==> src/rtl/sample_pkg.sv <==
// Shared definitions for the sampled audio path sequencer.
// Contents:
//   seq_state_t  - sequencer state encoding
//   SAMPLE_DW    - default sample data width
//   CLK_DIV_10K  - default divider for a 10 kHz sample rate from 50 MHz
package sample_pkg;

  localparam int SAMPLE_DW   = 10;
  localparam int CLK_DIV_10K = 5000;

  typedef enum logic [1:0] {
    IDLE      = 2'd0,
    ADC_WAIT  = 2'd1,
    PROC_WAIT = 2'd2,
    DAC_WAIT  = 2'd3
  } seq_state_t;

endpackage

==> src/rtl/sample_tick_gen.sv <==
// Free-running sample-rate divider. Counts 0..CLK_DIV-1 and wraps without
// any gating. tick is high for the single cycle in which the count is at
// CLK_DIV-1, so the first tick shows up CLK_DIV cycles after reset release.
// Ports:
//   sysclk - system clock
//   rst_n  - asynchronous active-low reset
//   tick   - one-cycle sample-rate strobe
module sample_tick_gen
  import sample_pkg::*;
#(
  parameter int CLK_DIV = CLK_DIV_10K
) (
  input  logic sysclk,
  input  logic rst_n,
  output logic tick
);

  localparam int CW = (CLK_DIV > 2) ? $clog2(CLK_DIV) : 1;
  localparam logic [CW-1:0] LAST = CW'(CLK_DIV - 1);

  logic [CW-1:0] count_q, count_d;

  always_comb begin
    count_d = (count_q == LAST) ? '0 : count_q + CW'(1);
  end

  always_ff @(posedge sysclk or negedge rst_n) begin
    if (!rst_n) count_q <= '0;
    else        count_q <= count_d;
  end

  assign tick = (count_q == LAST);

endmodule

==> src/rtl/sample_sequencer.sv <==
// Sequencer for the ADC -> processor -> DAC sample path.
// Starts an ADC conversion on each enabled sample tick, captures the ADC word
// into proc_in, waits PROC_LAT cycles for the processor result, then loads it
// into dac_data with a dac_start pulse. A tick that arrives while a sample is
// still in flight is dropped and sets the sticky overrun flag.
// Optional build macro SEQ_OVERRUN_CNT_EN adds overrun_cnt, a saturating
// count of dropped ticks.
// Ports:
//   sysclk, rst_n         - clock, asynchronous active-low reset
//   en                    - gates starting a new sample
//   adc_start/adc_done    - ADC handshake, adc_data valid with adc_done
//   proc_in/proc_out      - processor datapath in/out
//   dac_start/dac_data    - DAC load strobe and held DAC word
//   dac_done              - DAC transfer complete
//   busy                  - sample in flight
//   overrun/overrun_clr   - sticky dropped-tick flag and its clear
//   overrun_cnt           - dropped tick count (SEQ_OVERRUN_CNT_EN only)
//
// state     | meaning
// ----------+------------------------------------------------
// IDLE      | waiting for an enabled tick
// ADC_WAIT  | conversion started, waiting for adc_done
// PROC_WAIT | sample in processor, latency counter running
// DAC_WAIT  | DAC loaded, waiting for dac_done
module sample_sequencer
  import sample_pkg::*;
#(
  parameter int CLK_DIV  = CLK_DIV_10K,
  parameter int PROC_LAT = 1,
  parameter int DW       = SAMPLE_DW
) (
  input  logic          sysclk,
  input  logic          rst_n,
  input  logic          en,
  output logic          adc_start,
  input  logic          adc_done,
  input  logic [DW-1:0] adc_data,
  output logic [DW-1:0] proc_in,
  input  logic [DW-1:0] proc_out,
  output logic          dac_start,
  output logic [DW-1:0] dac_data,
  input  logic          dac_done,
  output logic          busy,
  output logic          overrun,
  input  logic          overrun_clr
`ifdef SEQ_OVERRUN_CNT_EN
  ,
  output logic [7:0]    overrun_cnt
`endif
);

  logic          tick;
  logic          drop;
  seq_state_t    state_q, state_d;
  logic [3:0]    lat_q, lat_d;
  logic          adc_start_q, adc_start_d;
  logic          dac_start_q, dac_start_d;
  logic [DW-1:0] proc_in_q, proc_in_d;
  logic [DW-1:0] dac_data_q, dac_data_d;
  logic          overrun_q, overrun_d;

  sample_tick_gen #(.CLK_DIV(CLK_DIV)) u_tick_gen (
    .sysclk (sysclk),
    .rst_n  (rst_n),
    .tick   (tick)
  );

  // A tick that cannot start a sample because one is still in flight.
  assign drop = tick && en && (state_q != IDLE);

  always_comb begin
    state_d     = state_q;
    lat_d       = lat_q;
    adc_start_d = 1'b0;
    dac_start_d = 1'b0;
    proc_in_d   = proc_in_q;
    dac_data_d  = dac_data_q;
    case (state_q)
      IDLE: begin
        if (tick && en) begin
          adc_start_d = 1'b1;
          state_d     = ADC_WAIT;
        end
      end
      ADC_WAIT: begin
        if (adc_done) begin
          proc_in_d = adc_data;
          lat_d     = 4'(PROC_LAT);
          state_d   = PROC_WAIT;
        end
      end
      PROC_WAIT: begin
        // Load when the counter is about to reach zero so dac_start lands
        // exactly PROC_LAT+1 cycles after adc_done.
        if (lat_q <= 4'd1) begin
          lat_d       = 4'd0;
          dac_data_d  = proc_out;
          dac_start_d = 1'b1;
          state_d     = DAC_WAIT;
        end else begin
          lat_d = lat_q - 4'd1;
        end
      end
      DAC_WAIT: begin
        if (dac_done) state_d = IDLE;
      end
      default: state_d = IDLE;
    endcase
  end

  // Set has priority over clear.
  always_comb begin
    if (drop)             overrun_d = 1'b1;
    else if (overrun_clr) overrun_d = 1'b0;
    else                  overrun_d = overrun_q;
  end

  always_ff @(posedge sysclk or negedge rst_n) begin
    if (!rst_n) begin
      state_q     <= IDLE;
      lat_q       <= '0;
      adc_start_q <= 1'b0;
      dac_start_q <= 1'b0;
      proc_in_q   <= '0;
      dac_data_q  <= '0;
      overrun_q   <= 1'b0;
    end else begin
      state_q     <= state_d;
      lat_q       <= lat_d;
      adc_start_q <= adc_start_d;
      dac_start_q <= dac_start_d;
      proc_in_q   <= proc_in_d;
      dac_data_q  <= dac_data_d;
      overrun_q   <= overrun_d;
    end
  end

`ifdef SEQ_OVERRUN_CNT_EN
  logic [7:0] ovr_cnt_q, ovr_cnt_d;

  // A drop coinciding with a clear restarts the count at one.
  always_comb begin
    ovr_cnt_d = ovr_cnt_q;
    if (drop) begin
      if (overrun_clr)              ovr_cnt_d = 8'd1;
      else if (ovr_cnt_q != 8'hFF)  ovr_cnt_d = ovr_cnt_q + 8'd1;
    end else if (overrun_clr) begin
      ovr_cnt_d = 8'd0;
    end
  end

  always_ff @(posedge sysclk or negedge rst_n) begin
    if (!rst_n) ovr_cnt_q <= '0;
    else        ovr_cnt_q <= ovr_cnt_d;
  end

  assign overrun_cnt = ovr_cnt_q;
`endif

  assign adc_start = adc_start_q;
  assign dac_start = dac_start_q;
  assign proc_in   = proc_in_q;
  assign dac_data  = dac_data_q;
  assign busy      = (state_q != IDLE);
  assign overrun   = overrun_q;

endmodule

==> config.mk <==
export PLATFORM = ihp-sg13g2
export DESIGN_NAME = sample_sequencer
export DESIGN_NICKNAME = d
export VERILOG_FILES = /design/src/rtl/sample_pkg.sv /design/src/rtl/sample_tick_gen.sv /design/src/rtl/sample_sequencer.sv
export SDC_FILE = /design/constraint.sdc
export NUM_CORES = 1
export LEC_CHECK = 0
export ABC_CLOCK_PERIOD_IN_PS = 1100
export BUFFER_PORTS_ARGS = -buffer_cell sg13g2_buf_2
export CORE_AREA = 22 22 117 120
export CTS_CLUSTER_DIAMETER = 30
export DETAILED_ROUTE_END_ITERATION = 12
export DIE_AREA = 0 0 139 142
export SYNTH_ARGS = -nofsm -noshare
export SYNTH_HDL_FRONTEND = slang
export SYNTH_SLANG_ARGS = --single-unit
==> constraint.sdc <==
create_clock -name sysclk -period 1.1 [get_ports sysclk]
set_clock_uncertainty 0.15 [all_clocks]
set_input_delay 0.055 -clock sysclk [delete_from_list [all_inputs] [get_ports sysclk]]
set_output_delay 0.055 -clock sysclk [all_outputs]
set_load 0.005 [all_outputs]
==> impl_metrics.csv, run 1 <==
group,metric,value,unit
sta,drv_fanout,0,
die,die_x,139,µm
synth,syn_inst,139,
die,rows,25,
drt,wl_per_cell,24.6,µm
sta,worst_pin_slew,196,ps
finish,final_common_cell,"buf_2",
drt,drtIter0Drc,40,
sta,finalSetupViolCount,0,
job,max_cap_viol_count,0,
drt,vias,1358,
outcome,status,"finished clean",
sta,achievable-frequency,0.918,GHz
synth,ys_warn_count,1,
global_route,grt.total_usage,0.0467,
clock_tree,cts_root_buffer,"buf_4",
global_route,grt.overflow.total,0,
synth,yosysUniqueCellTypes,22,
die,die_area,19700,µm²
drt,antenna_left,0,
die,core,8940,µm²
setup_path,cp.arrival,1050,ps
synth,ys_ff_latch,42,
sta,rsz0062_at_grt,"true",
sta,fin_worst_hold_slack,91.0,ps
finish,nFillCells,499,
power_and_ir_drop,ir_worst_vdd,6.79,mV
synth,avgSynthCellArea,22.8,µm²
clock_tree,cts.sinks,42,
place,pre_cts_slack,29.7,ps
synth,syn_area,3160,µm²
place,hpwl,4.48,mm
setup_path,cp-end-kind,"flop",
finish,final_cells,255,
global_route,grt_pass1_vias,1457,
clock_tree,cts_tree,"done",
synth,ys.flop_type,"dfrbpq_1",
setup_path,rrSetupSlack,10,ps
finish,area_growth,41.2,%
synth,synth-seq-area-share,0.651,
finish,antenna_cells,0,
setup_path,critPathLaunchType,"flop",
global_route,grt_pass1_wl,9.71,mm
drt,routed-wl-metal4,79,µm
finish,final_layout_size_suffix_gt1_frac,0.306,
sta,final_hold_viol_count,0,
sta,fin_crit_sh,0.990,
min_path,hp-class,"in2reg",
drt,wl_metal3,2.05,mm
global_route,grt_max_degree,9,
finish,design_area,4470,µm²
finish,final_cell_mix,"54 x buf_2, 36 x dfrbpq_1, 25 x dlygate4sd3_1",
place,io_buffers,49,
drt,wl_metal2,4.15,mm
sta,fin_setup_tns,0,ps
global_route,antenna_found_initial,0,
setup_path,crit_fanout,4,
place,gp_congestion,0.473,
sta,drv_slew,0,
power_and_ir_drop,p_per_area,641,nW/µm²
die,die_y,142,µm
clock_tree,clk_path_buf_depth,2,
sta,max_slew_margin,0.922,
synth,syn_nets,165,
power_and_ir_drop,p_leak,312,nW
drt,drcViolationCount,0,
drt,wl,6.28,mm
place,placedCellCount,213,
die,initial_utilization,0.354,
finish,fin_nets,277,
die,taps,0,
clock_tree,insertion_delay,230,ps
drt,firstDrtPassIters,4,
setup_path,path_class,"reg2reg",
clock_tree,path_clk_slew,50,ps
die,io_pins,50,
place,placed_cell_area,3850,µm²
drt,via_per_inst,5.33,
sta,min_period,1090,ps
setup_path,crit_required,1060,ps
sta,fin_ws,10.6,ps
clock_tree,htreeDepth,3,
clock_tree,cts_buffers,9,
critical path, cell delays in order (launching register included):
cell,delay (ps)
dfrbpq_2,200
nand4_1,110
buf_4,110
nor3_2,130
nand3_1,120
mux2_1,150
metrics by stage:
step | util | total power (W)
global route | 0.500 | 0.00295
global placement | 0.431 | 0.00216
detailed placement | 0.431 | 0.00216
CTS | 0.497 | 0.00288
floorplan | - | 0.00209
finish | 0.500 | 0.00286
report_power, final:
group	internal [W]	switching, W
clock network	0.000317	0.000355
registers	0.00205	0.00000563
logic	0.0000935	0.0000446
total	0.00246	0.000405
worst paths after layout:
kind	start	end	depth (start not counted)
worst min-delay path	adc_done	proc_in[8]$_DFFE_PN0P_	4
min in group asynchronous	rst_n	proc_in[4]$_DFFE_PN0P_	2
max in group asynchronous	rst_n	u_tick_gen.count_q[10]$_DFF_PN0_	4
worst max register to register	u_tick_gen.count_q[1]$_DFF_PN0_	u_tick_gen.count_q[12]$_DFF_PN0_	5
worst max-delay path	u_tick_gen.count_q[1]$_DFF_PN0_	u_tick_gen.count_q[12]$_DFF_PN0_	5
worst min register to register	u_tick_gen.count_q[6]$_DFF_PN0_	u_tick_gen.count_q[6]$_DFF_PN0_	1
layout make-up:
| type | count | area (µm²) | area share |
|---|---|---|---|
| clock buffer | 9 | 131 | 0.0293 |
| clock inverter | 6 | 32.7 | 0.00731 |
| inverter | 9 | 49.0 | 0.0110 |
| multi-input combinational | 86 | 1060 | 0.237 |
| sequential | 42 | 2070 | 0.463 |
| timing repair buffer | 103 | 1130 | 0.252 |
routing by layer:
| metal | part of all wire | up-vias | track usage |
|---|---|---|---|
| Metal1 | - | 737 | - |
| Metal4 | 0.013 | 0 | 0 |
| Metal3 | 0.33 | 17 | 0.0620 |
| Metal2 | 0.66 | 604 | 0.135 |
| Metal5 | 0 | - | 0 |
flip-flops by register name, summed over array words and instances, names as in the netlist:
| signal | flops |
|---|---|
| dac_data | 10 |
| overrun | 1 |
| u_tick_gen.count_q | 13 |
| dac_start | 1 |
| adc_start | 1 |
| proc_in | 10 |
| lat_q | 4 |
| state_q | 2 |
synth_stat cells (2+ instances only):
| master | number | area (µm²) |
|---|---|---|
| inv_1 | 9 | 49.0 |
| a21o_1 | 2 | 25.4 |
| nand2b_1 | 4 | 36.3 |
| nor2_1 | 8 | 58.1 |
| nor3_1 | 2 | 18.1 |
| dfrbpq_1 | 42 | 2060 |
| nor4_1 | 4 | 43.5 |
| nor2b_1 | 2 | 18.1 |
| and2_1 | 3 | 27.2 |
| xor2_1 | 3 | 43.5 |
| mux2_1 | 22 | 399 |
| nand3_1 | 8 | 72.6 |
| nand2_1 | 7 | 50.8 |
| xnor2_1 | 7 | 102 |
| a21oi_1 | 4 | 36.3 |
| o21ai_1 | 6 | 54.4 |
cells by family (layout without fill, tap and decap cells):
family / count (synthesis) / after routing / synth area share
AND/OR/NAND/NOR: 42 / 42 / 0.120
XOR/XNOR: 10 / 10 / 0.0459
multiplexers: 22 / 22 / 0.126
AO/OA/AOI/OAI: 12 / 12 / 0.0367
buffers and inverters: 11 / 127 / 0.0207
flip-flops: 42 / 42 / 0.651
timing repair:
action / CTS / global route
resized for setup: 1 / 8
setup buffers: 1 / 1
setup endpoints to repair: 4 / 18
hold endpoints to repair: 27 / 0
pin swaps: 1 / 5
hold buffers: 25 / 0
(Power assumes the default switching activity.)
==> inputs of run 2 (changes only) <==
ABC_AREA = 1   (was not set)
==> run 2 against run 1 <==
Against the previous run: flip-flop and latch count is the same; die area did not move; global-route usage down 0.13 points; sequential share of layout area fell by 2.3 points; total power increased by 72%; the run now ends with setup timing unresolved; count of clock-buffer cells in the layout increased by 1; cell area is 5.0% higher; highest routed layer unchanged; utilization increased by 2.5 points; area after synthesis is 0.69% lower; combinational power rose to 10 times the previous value; non-clock buffer count up 22; via count is 3.3% higher.
==> impl_metrics.csv, run 2 <==
group,metric,value,unit
outcome,status,"complete, but fails checks",
outcome,violations,"setup timing",
power_and_ir_drop,switching_share,0.207,
die,die_x,139,µm
global_route,grt.overflow.total,0,
sta,min_period,1210,ps
power_and_ir_drop,p_switching,0.00102,W
drt,antenna_left,0,
clock_tree,cts_tree,"done",
synth,synth_compound_area_frac,0.0335,
die,core,8940,µm²
sta,achievable-frequency,0.829,GHz
power_and_ir_drop,power_frac_clock,0.137,
synth,syn_area,3140,µm²
min_path,hp-class,"in2reg",
finish,final_cells,284,
finish,largest_reg_flops,13,
die,initial_utilization,0.351,
clock_tree,cts_buffers,9,
synth,synth.area.top_cells,"dfrbpq_1 66%, mux2_1 12%, nor2_1 3.0%",
synth,ys_ff_latch,42,
synth,synth-seq-area-share,0.655,
power_and_ir_drop,power.internal,0.00391,W
sta,worst_pin_slew,219,ps
global_route,grt_pass1_vias,1484,
power_and_ir_drop,pwr-share-seq,0.583,
drt,wl,6.41,mm
sta,drv_fanout,0,
synth,synth_area_leader_cell,"dfrbpq_1",
clock_tree,insertion_delay,230,ps
drt,firstDrtPassIters,4,
sta,rsz0062_at_grt,"true",
sta,drv_slew,0,
place,io_buffers,49,
die,taps,0,
drt,wl_metal2,3.73,mm
finish,largest-register,"u_tick_gen.count_q",
die,die_y,142,µm
setup_path,cp-end-kind,"flop",
sta,fin_setup_tns,-518,ps
place,gp_congestion,0.551,
clock_tree,cts.sinks,42,
synth,netlist_top_cells_count,"42 x dfrbpq_1, 20 x mux2_1, 15 x inv_1",
drt,wl_metal3,2.59,mm
synth,yosysMostFrequentCell,"dfrbpq_1",
setup_path,cp.arrival,1170,ps
global_route,grt_pass1_wl,9.58,mm
power_and_ir_drop,ir_worst_vdd,18.6,mV
clock_tree,cts_root_buffer,"buf_4",
place,placed_cell_area,3990,µm²
sta,fin_worst_hold_slack,21.8,ps
finish,area_growth,49.3,%
finish,design_area,4690,µm²
sta,fin_crit_sh,1.10,
synth,yosysUniqueCellTypes,24,
synth,avgSynthCellArea,21.7,µm²
setup_path,path_class,"reg2reg",
place,hpwl,4.51,mm
setup_path,rrSetupSlack,-110,ps
place,placedCellCount,235,
sta,finalSetupViolCount,8,
sta,final_hold_viol_count,0,
clock_tree,path_clk_slew,50,ps
drt,vias,1403,
finish,final_common_cell,"buf_2",
drt,wl_per_cell,22.6,µm
sta,fin_ws,-106,ps
drt,routed-wl-metal4,94,µm
drt,drtIter0Drc,55,
synth,ys_warn_count,1,
synth,synthMuxAreaShare,0.116,
power_and_ir_drop,p_leak,299,nW
synth,syn_inst,145,
global_route,grt.total_usage,0.0454,
synth,synth_top_area_frac,0.655,
power_and_ir_drop,total_power,0.00493,W
power_and_ir_drop,p_comb_frac,0.280,
die,io_pins,50,
synth,synth_comb_area_leader,"simple AND/OR/NAND/NOR gates",
clock_tree,clk_path_buf_depth,2,
die,rows,25,
drt,drcViolationCount,0,
global_route,grt_max_degree,9,
global_route,antenna_found_initial,0,
synth,synth_xor_area_frac,0.0231,
power_and_ir_drop,p_per_area,1050,nW/µm²
synth,syn_nets,171,
finish,final_cell_mix,"59 x buf_2, 39 x dfrbpq_1, 39 x buf_1",
setup_path,critPathLaunchType,"flop",
synth,synthSimpleGateAreaFrac,0.139,
finish,fin_nets,305,
setup_path,crit_required,1060,ps
drt,via_per_inst,4.94,
finish,antenna_cells,0,
setup_path,crit_fanout,4,
sta,max_slew_margin,0.913,
synth,ys.flop_type,"dfrbpq_1",
clock_tree,htreeDepth,3,
finish,final_layout_size_suffix_gt1_frac,0.338,
die,die_area,19700,µm²
job,max_cap_viol_count,0,
-- run 2: per-layer routing --
| layer | up-vias | global-route usage | share of wire |
|---|---|---|---|
| Metal5 | - | 0 | 0 |
| Metal4 | 0 | 0 | 0.015 |
| Metal3 | 16 | 0.0695 | 0.40 |
| Metal2 | 596 | 0.119 | 0.58 |
| Metal1 | 791 | - | - |
-- run 2: stage by stage --
stage | utilization | worst slack [ps]
global placement | 0.446 | -47.6
finish | 0.525 | -106
global route | 0.525 | -166
floorplan | - | -114
CTS | 0.512 | -79.0
detailed placement | 0.446 | -117
-- run 2: power groups by stage --
| stage | registers [W] | clock network, W | logic (W) |
|---|---|---|---|
| 2_1_floorplan | 0.00289 | 0 | 0.000619 |
| 3_3_place_gp | 0.00289 | 0 | 0.00131 |
| 3_5_place_dp | 0.00290 | 0 | 0.00132 |
| 4_1_cts | 0.00287 | 0.000704 | 0.00137 |
| 5_1_grt | 0.00292 | 0.000758 | 0.00151 |
| 6_report | 0.00288 | 0.000677 | 0.00138 |
-- run 2: cells by family (layout without fill, tap and decap cells) --
| group | Yosys count | after routing |
|---|---|---|
| AO/OA/AOI/OAI | 11 | 11 |
| XOR/XNOR | 5 | 5 |
| buffers and inverters | 18 | 157 |
| flip-flops | 42 | 42 |
| multiplexers | 20 | 20 |
| AND/OR/NAND/NOR | 49 | 49 |
-- run 2: repair_timing --
item,4_1_cts,5_1_grt
setup buffers,4,6
hold buffers,23,0
gates resized for setup,4,15
pin swaps,2,6
endpoints found under the hold margin,27,0
endpoints found under the setup margin,10,34
-- run 2: final cells by class --
| cell class | count | area [µm²] |
|---|---|---|
| inverter | 16 | 94.3 |
| fill | 502 | 4250 |
| timing repair buffer | 125 | 1320 |
| clock inverter | 6 | 32.7 |
| clock buffer | 10 | 138 |
| sequential | 42 | 2060 |
| multi-input combinational | 85 | 1050 |
-- run 2: critical path, cell delays in order, from the launching register on --
cell and delay, ps:
dfrbpq_2 190, nand2_2 60, nor3_2 100, nand4_1 100
buf_2 110, nor3_2 120, nand3_1 130, nand2b_2 50
nor2b_2 90
-- run 2: worst paths after layout --
path / startpoint / endpoint / cells after the start
min: dac_done / state_q[1]$_DFFE_PN0P_ / 5
max: u_tick_gen.count_q[1]$_DFF_PN0_ / u_tick_gen.count_q[12]$_DFF_PN0_ / 8
min in group asynchronous: rst_n / proc_in[8]$_DFFE_PN0P_ / 2
max in group asynchronous: rst_n / state_q[0]$_DFFE_PN0P_ / 4
min reg2reg: lat_q[3]$_DFFE_PN0P_ / lat_q[3]$_DFFE_PN0P_ / 2
max reg2reg: u_tick_gen.count_q[1]$_DFF_PN0_ / u_tick_gen.count_q[12]$_DFF_PN0_ / 8
==> inputs of run 3 (changes only) <==
GPL_TIMING_DRIVEN = 0   (was not set)
==> run 3 against run 2 <==
Against the previous run: the run still ends with setup timing unresolved; global-route usage up 0.26 points; highest routed layer unchanged; clock power down 3%; critical path type unchanged; total power up 1.8%.
==> impl_metrics.csv, run 3 (same netlist as run 2, synthesis figures left out) <==
group,metric,value,unit
drt,via_per_inst,5.09,
die,rows,25,
finish,fin_nets,298,
clock_tree,path_clk_slew,40,ps
finish,nFillCells,492,
power_and_ir_drop,p_leak,303,nW
setup_path,crit_buf_inv,1,
global_route,use_metal2,0.124,
global_route,grt-busiest-layer,"Metal2",
sta,worst_pin_slew,238,ps
place,hpwl,4.49,mm
sta,fin_worst_hold_slack,99.7,ps
outcome,violations,"setup timing",
setup_path,reg2reg_depth,8,
power_and_ir_drop,ir_worst_vdd,13.3,mV
global_route,antenna_found_initial,0,
power_and_ir_drop,pwr-share-seq,0.579,
finish,area_growth,48.4,%
clock_tree,insertion_delay,220,ps
drt,wl_per_cell,24.4,µm
setup_path,critPathTopFamily,"simple AND/OR/NAND/NOR gates",
die,die_area,19700,µm²
setup_path,r2r_start,"u_tick_gen.count_q[1]$_DFF_PN0_",
power_and_ir_drop,p_per_area,1080,nW/µm²
sta,finalSetupViolCount,13,
die,initial_utilization,0.351,
drt,antenna_left,0,
clock_tree,cts_buffers,9,
global_route,grt_use_metal3,0.0750,
place,placed_cell_area,3670,µm²
min_path,hp-class,"in2async",
setup_path,critPathLaunchType,"flop",
setup_path,critical-path-max-stage-delay,200,ps
power_and_ir_drop,p_comb_frac,0.290,
outcome,status,"complete, but fails checks",
setup_path,cp_num_cells,8,
place,gp_congestion,0.557,
setup_path,cp.arrival,1270,ps
place,io_buffers,49,
finish,antenna_cells,0,
sta,drv_slew,0,
finish,final_layout_size_suffix_gt1_frac,0.380,
drt,drcViolationCount,0,
global_route,grt_pass1_vias,1551,
finish,design_area,4660,µm²
sta,max_slew_margin,0.905,
clock_tree,cts_root_buffer,"buf_4",
die,io_pins,50,
die,taps,0,
sta,rsz0062_at_grt,"true",
sta,drv_fanout,0,
setup_path,cp-end-kind,"flop",
clock_tree,cts.sinks,42,
finish,largest_reg_flops,13,
setup_path,path_cells,"nand2_2 > nor3_2 > nand4_1 > buf_2 > nor3_2 > nand3_1 > nand2b_2 > nor2b_2",
clock_tree,cts_tree,"done",
sta,fin_ws,-207,ps
global_route,grt.overflow.total,0,
setup_path,crit_fanout,3,
die,die_x,139,µm
drt,drtIter0Drc,62,
sta,min_period,1310,ps
finish,largest-register,"u_tick_gen.count_q",
power_and_ir_drop,p_switching,0.00108,W
drt,wl,6.73,mm
setup_path,rr_endpoint,"u_tick_gen.count_q[12]$_DFF_PN0_",
sta,final_hold_viol_count,0,
power_and_ir_drop,switching_share,0.214,
clock_tree,clk_path_buf_depth,2,
setup_path,path_common_cell,"nor3_2",
job,max_cap_viol_count,0,
power_and_ir_drop,power_frac_clock,0.131,
sta,achievable-frequency,0.765,GHz
clock_tree,htreeDepth,3,
finish,final_common_cell,"buf_2",
global_route,metal4_usage,0,
sta,fin_crit_sh,1.19,
setup_path,rrSetupSlack,-210,ps
setup_path,crit_required,1060,ps
finish,final_cell_mix,"57 x buf_2, 35 x dfrbpq_1, 33 x buf_1",
setup_path,path_class,"reg2reg",
global_route,grt.total_usage,0.0480,
global_route,grt_max_degree,9,
global_route,grt_pass1_wl,10.2,mm
drt,vias,1404,
finish,fin_util,0.522,
die,die_y,142,µm
power_and_ir_drop,power.internal,0.00395,W
die,core,8940,µm²
setup_path,critPathSlowestCell,"dfrbpq_2",
drt,firstDrtPassIters,4,
## run 3: area by class of cell
cell class	instances	area, µm²	area share
sequential	42	2070	0.444
timing repair buffer	116	1220	0.263
multi-input combinational	85	1050	0.226
clock buffer	9	131	0.0280
inverter	16	103	0.0222
buffer	2	47.2	0.0101
clock inverter	6	32.7	0.00701
## run 3: worst min-delay path: stages
cell and delay, ps:
buf_2 50, buf_1 90, buf_1 150
## run 3: power groups by stage
stage | Combinational (W) | Clock, W | Sequential (W)
after floorplan | 0.000619 | 0 | 0.00289
after global placement | 0.00108 | 0 | 0.00290
after detailed placement | 0.00114 | 0 | 0.00290
after CTS | 0.00133 | 0.000670 | 0.00290
after global routing | 0.00160 | 0.000736 | 0.00294
final | 0.00146 | 0.000658 | 0.00291
## run 3: how the worst max path moves through the flow
stage,from,endpoint,slack (ps)
finish,u_tick_gen.count_q[1]$_DFF_PN0_,u_tick_gen.count_q[12]$_DFF_PN0_,-210
detailed placement,state_q[1]$_DFFE_PN0P_,dac_data[5]$_DFFE_PN0P_,-380
global route,u_tick_gen.count_q[1]$_DFF_PN0_,u_tick_gen.count_q[12]$_DFF_PN0_,-280
CTS,u_tick_gen.count_q[0]$_DFF_PN0_,u_tick_gen.count_q[12]$_DFF_PN0_,-180
global placement,u_tick_gen.count_q[2]$_DFF_PN0_,u_tick_gen.count_q[12]$_DFF_PN0_,-270
floorplan,u_tick_gen.count_q[0]$_DFF_PN0_,u_tick_gen.count_q[12]$_DFF_PN0_,-110
## run 3: repair_timing
action / 4_1_cts / 5_1_grt
hold buffers: 23 / 0
setup endpoints to repair: 33 / 33
pin swaps: 12 / 13
resized for setup: 23 / 21
hold endpoints to repair: 25 / 0
setup buffers: 23 / 13
## run 3: per-stage QoR
stage | total power (W) | setup slack (ps) | setup TNS [ps] | instances
2_1_floorplan | 0.00351 | -114 | -229 | 145
3_3_place_gp | 0.00398 | -270 | -4380 | 194
3_5_place_dp | 0.00403 | -384 | -7440 | 203
4_1_cts | 0.00491 | -179 | -1160 | 264
5_1_grt | 0.00528 | -275 | -2470 | 276
6_report | 0.00503 | -207 | -1550 | 276
## run 3: layer usage
layer   share of wire  routed length [µm]
Metal2           0.58                3900
Metal3           0.41                2740
Metal4          0.013                  85
Metal5              0                   0
